--- config.mk ---
export PLATFORM = asap7
export DESIGN_NAME = reg_file
export DESIGN_NICKNAME = d
export VERILOG_FILES = /design/src/rtl/reg_file.sv
export SDC_FILE = /design/constraint.sdc
export NUM_CORES = 2
export LEC_CHECK = 0
export BUFFER_PORTS_ARGS = -buffer_cell BUFx2_ASAP7_75t_R
export CORE_ASPECT_RATIO = 1.1
export CORE_MARGIN = 2
export CORE_UTILIZATION = 56
export CORNER = TC
export DETAILED_ROUTE_END_ITERATION = 6
export GPL_TIMING_DRIVEN = 0
export PLACE_DENSITY = 0.74
export SYNTH_ARGS = -nofsm -noshare
export SYNTH_HDL_FRONTEND = slang
export SYNTH_SLANG_ARGS = --single-unit
--- constraint.sdc ---
# times in ps, capacitances in fF
create_clock -name clk_in -period 4410 [get_ports clk_in]
set_clock_uncertainty 20 [all_clocks]
set_input_delay 1323 -clock clk_in [delete_from_list [all_inputs] [get_ports clk_in]]
set_output_delay 1323 -clock clk_in [all_outputs]
set_load 2 [all_outputs]
--- src/rtl/reg_file.sv ---
// Architectural register file x0..x31 with per-register rename tags (youngest in-flight ROB id).
// Optional macro REG_FILE_BYPASS_EN forwards a tag-matching commit to the read ports in the same cycle.
module reg_file (
  input  logic        clk_in,
  input  logic        rst_in,
  input  logic        flush_in,
  input  logic        commit_enabled,
  input  logic [4:0]  commit_reg_id,
  input  logic [31:0] commit_data,
  input  logic [4:0]  commit_rob_id,
  input  logic        issue_enabled,
  input  logic [4:0]  issue_reg_id,
  input  logic [4:0]  issue_rob_id,
  input  logic [4:0]  rs1_id,
  input  logic [4:0]  rs2_id,
  output logic [31:0] rs1_value,
  output logic [31:0] rs2_value,
  output logic [4:0]  rs1_dep,
  output logic [4:0]  rs2_dep
);

  localparam int NUM_REGS = 32;

  logic [31:0] value_q [NUM_REGS];
  logic [31:0] value_d [NUM_REGS];
  logic [4:0]  dep_q   [NUM_REGS];
  logic [4:0]  dep_d   [NUM_REGS];

  logic [NUM_REGS-1:0] commit_sel;
  logic [NUM_REGS-1:0] issue_sel;
  logic [NUM_REGS-1:0] tag_clear;

  // Per-register write decode; x0 never matches so it stays at its reset value.
  generate
    for (genvar gi = 0; gi < NUM_REGS; gi++) begin : g_dec
      if (gi == 0) begin : g_x0
        assign commit_sel[gi] = 1'b0;
        assign issue_sel[gi]  = 1'b0;
        assign tag_clear[gi]  = 1'b0;
      end else begin : g_xn
        assign commit_sel[gi] = commit_enabled && (commit_reg_id == 5'(gi));
        assign issue_sel[gi]  = issue_enabled && !flush_in && (issue_reg_id == 5'(gi));
        assign tag_clear[gi]  = commit_sel[gi] && (dep_q[gi] == commit_rob_id);
      end
    end
  endgenerate

  // Priority on the tag: flush, then a new issue, then retirement of the matching producer.
  always_comb begin
    for (int r = 0; r < NUM_REGS; r++) begin
      value_d[r] = value_q[r];
      dep_d[r]   = dep_q[r];
      if (commit_sel[r]) begin
        value_d[r] = commit_data;
      end
      if (flush_in) begin
        dep_d[r] = 5'd0;
      end else if (issue_sel[r]) begin
        dep_d[r] = issue_rob_id;
      end else if (tag_clear[r]) begin
        dep_d[r] = 5'd0;
      end
    end
  end

  always_ff @(posedge clk_in or posedge rst_in) begin
    if (rst_in) begin
      for (int r = 0; r < NUM_REGS; r++) begin
        value_q[r] <= 32'd0;
        dep_q[r]   <= 5'd0;
      end
    end else begin
      for (int r = 0; r < NUM_REGS; r++) begin
        value_q[r] <= value_d[r];
        dep_q[r]   <= dep_d[r];
      end
    end
  end

  logic fwd1;
  logic fwd2;

`ifdef REG_FILE_BYPASS_EN
  assign fwd1 = commit_enabled && (commit_reg_id == rs1_id) && (rs1_id != 5'd0) &&
                (dep_q[rs1_id] == commit_rob_id);
  assign fwd2 = commit_enabled && (commit_reg_id == rs2_id) && (rs2_id != 5'd0) &&
                (dep_q[rs2_id] == commit_rob_id);
`else
  assign fwd1 = 1'b0;
  assign fwd2 = 1'b0;
`endif

  always_comb begin
    rs1_value = 32'd0;
    rs1_dep   = 5'd0;
    if (rs1_id != 5'd0) begin
      rs1_value = fwd1 ? commit_data : value_q[rs1_id];
      rs1_dep   = fwd1 ? 5'd0 : dep_q[rs1_id];
    end
  end

  always_comb begin
    rs2_value = 32'd0;
    rs2_dep   = 5'd0;
    if (rs2_id != 5'd0) begin
      rs2_value = fwd2 ? commit_data : value_q[rs2_id];
      rs2_dep   = fwd2 ? 5'd0 : dep_q[rs2_id];
    end
  end

endmodule

==> summary.txt <==
Worst hold path
  • Hold Path Class: reg2reg
  • WHS Path Cells: 2
  • HP Start: value_q[954]
  • Hold Path End: value_q[954]

Synth
  • Top_reg_cell synth: DFFASRHQNx1
  • Most common cell in the netlist: NAND2x1
  • Post-Syn Area: 1110 µm²
  • Synth warnings: 1
  • Average cell area after synthesis: 0.135 µm²
  • Synth cell types: 37
  • Gate Count Post-Synth: 8208
  • Synth top area cells: DFFASRHQNx1, NAND2x1, OA21x2
  • Seq/Total Area, Yosys: 39.2%
  • Most common library cells after synthesis: NAND2x1, OA21x2, DFFASRHQNx1, OA211x2, INVx1
  • Leading area contributor after synthesis: DFFASRHQNx1
  • Top-area cell type share of the netlist area: 39.2%
  • Register bit count reported by yosys: 1147
  • FFs w/ async S/R, synth: 100%

Power and ir drop
  • Sw Pwr: 0.317 mW
  • P per Cell Area: 802 nW/µm²
  • P_int: 0.663 mW
  • Sw frac: 32.3%
  • Combinational share of power: 30.2%
  • Sequential power share: 40.1%
  • VDD IR-drop max: 656 µV
  • Clock share of power: 29.7%
  • Leak Pwr: 878 nW
  • Total chip power: 0.981 mW

Clock network
  • Total setup buffers inserted after CTS: 0
  • CTS Hold Buffers Added: 0
  • Worst-skew pair later-pin latency: 102 ps
  • CTS H-tree depth: 3
  • CTS tree: built
  • Maximum clock path buffer count: 3
  • Clk slew on worst S/H paths: 19 ps
  • Root buffer cell: BUFx16f
  • CTS Sinks: 1147
  • Total CTS buffers: 67
  • # resized after CTS: 0

Floorplanning
  • I/O Pins: 141
  • Die height: 50.7 µm
  • Die area: 2350 µm²
  • Rows: 172
  • Die Span X: 46.4 µm
  • Core Area: 1970 µm²
  • Initial Utilization: 56.4%

Critical path
  • Worst Setup Path Type: in2out
  • Critical Path RT: 3067 ps
  • CP max FO: 10
  • RR Startpoint: dep_q[11]
  • Crit-path max cell delay: 52 ps
  • Worst R2R End: dep_q[13]
  • Critical path's slowest cell: BUFx3
  • Most used cell along the critical path: BUFx2
  • Crit-path cells: BUFx2 -> INVx1 -> BUFx3 -> BUFx2 -> OA211x2 -> OA21x2 -> OR4x1 -> AO31x2 -> BUFx2
  • CP endpoint kind: primary output
  • Arr. time, crit path: 1725 ps
  • CP startpoint kind: primary input
  • Worst Reg-to-Reg Cells: 5
  • R2R setup slack: 4110 ps

Place
  • Post-detail-place hpwl: 32900 µm
  • Dpl cells: 9924
  • Worst slack, placed: 1360 ps
  • Area post-placement: 1190 µm²
  • IO Port Bufs: 125
  • Routability congestion estimate: 0.739

Timing
  • Final Slew Violations: 0
  • Final WS setup: 1342 ps
  • Worst slew margin: 8.06%
  • FMAX: 0.326 GHz
  • RSZ-0062 raised after global routing: no
  • Slew @ Worst Pin: 294 ps
  • Period minus WS final: 3068 ps
  • Final Hold Fails: 0
  • Setup violations, final: 0
  • Setup TNS: 0 ps
  • Final period utilization: 69.6%

Final layout
  • Ant diodes: 0
  • Fin area: 1220 µm²
  • Final cell count without fillers: 10045
  • Layout cell share with drive strength beyond 1: 37.1%
  • Area grow syn2layout: 10.3%
  • NumNets Final: 9629

Detailed routing
  • M2 wire length: 10900 µm
  • Total number of vias: 94416
  • Wire per inst: 4.14 µm
  • Final ANT Viol Nets: 0
  • Routed wire length on M3: 19200 µm
  • Highest routing layer actually used: M7
  • M4 wire length: 8380 µm
  • DRC viols: 0
  • Drt via density: 9.40
  • Routed WL: 41600 µm
  • Initial DRC count: 3001
  • Pre-antenna DRT Iters: 6

Global routing
  • Grt total ovfl: 0
  • First-pass GRT wire length: 55500 µm
  • Largest net degree at the start of global routing: 96
  • All-Layer GR Usage: 20.2%
  • Number of global-route vias before repair: 77954

Run
  • Max Cap Violations: 0

Outcome
  • Status: finished, final reports clean
[sequential cells by signal (all words and copies together), names as in the netlist]
register	flops
value_q	992
dep_q	155
[cell usage in the layout (no fill, tap or decap), drive strengths merged]
master and n:
NAND2 1729, AO31 74, OA211 823, XOR2 25, NOR2 341, AO22 68, AOI221 1, CKINVDC 2
AO21 397, OR4 180, AND3 85, OR5 19, OR3 27, XNOR2 118, BUF 1077, INV 705
NOR3 4, OA21 1288, OAI22 6, OA221 74, AO221 151, AND2 22, AND4 8, TIEHI 1147
AND5 8, AO32 85, DFFASRHQN 1147, OR2 3
[how the worst max path moves through the flow]
stage	cells after the start	from	end
4_1_cts	9	rs1_id[2]	rs1_value[30]
3_5_place_dp	9	rs1_id[2]	rs1_value[30]
5_1_grt	9	rs1_id[2]	rs1_value[30]
3_3_place_gp	2	rst_in	value_q[224]
2_1_floorplan	1	rst_in	dep_q[0]
6_report	9	rs1_id[2]	rs1_value[29]
[final cells by class]
class | instances | area [µm²]
plain buffers | 839 | 65.6
clock buffers | 99 | 33.4
clock inverters | 22 | 2.71
fillers | 10547 | 743
inverters | 685 | 30.1
multi-input cells | 5536 | 579
flip-flops and latches | 1147 | 435
well taps | 431 | 12.6
tie cells | 1147 | 50.2
repair buffers | 139 | 15.2
[per-stage QoR]
step	util, %	hold WS (ps)
detailed placement	60.4	50.1
global route	62.2	50.5
CTS	62.2	50.4
floorplan	-	49.0
global placement	60.1	50.4
finish	62.2	49.9
[power by group through the flow]
stage	Clock, mW	Sequential (mW)	Combinational, mW
2_1_floorplan	0	0.402	0.241
3_3_place_gp	0	0.412	0.282
3_5_place_dp	0	0.398	0.288
4_1_cts	0.288	0.393	0.289
5_1_grt	0.297	0.396	0.303
6_report	0.291	0.394	0.296
[critical path: cells and delay by family]
family / cells / cell delay [ps]
simple gates: 1 / 46
compound gates: 3 / 112
buf+inv: 5 / 214
[per-layer routing]
layer / up-vias / GRT usage (%)
M1: 29824 / -
M6: 45 / 0.301
M5: 140 / 8.09
M3: 11050 / 39.6
M4: 1682 / 10.4
M7: - / 0.926
M2: 51675 / 41.0
[kinds of logic after synthesis]
| kind of cell | synth area share, % |
|---|---|
| AOI/OAI and AO/OA | 30.6 |
| and+or+nand+nor | 19.5 |
| buffers and inverters | 8.62 |
| DFF | 39.2 |
| xor gates and xnor gates | 2.08 |
| other | 0.00394 |
Note: power is estimated with default switching activity, not from simulation.
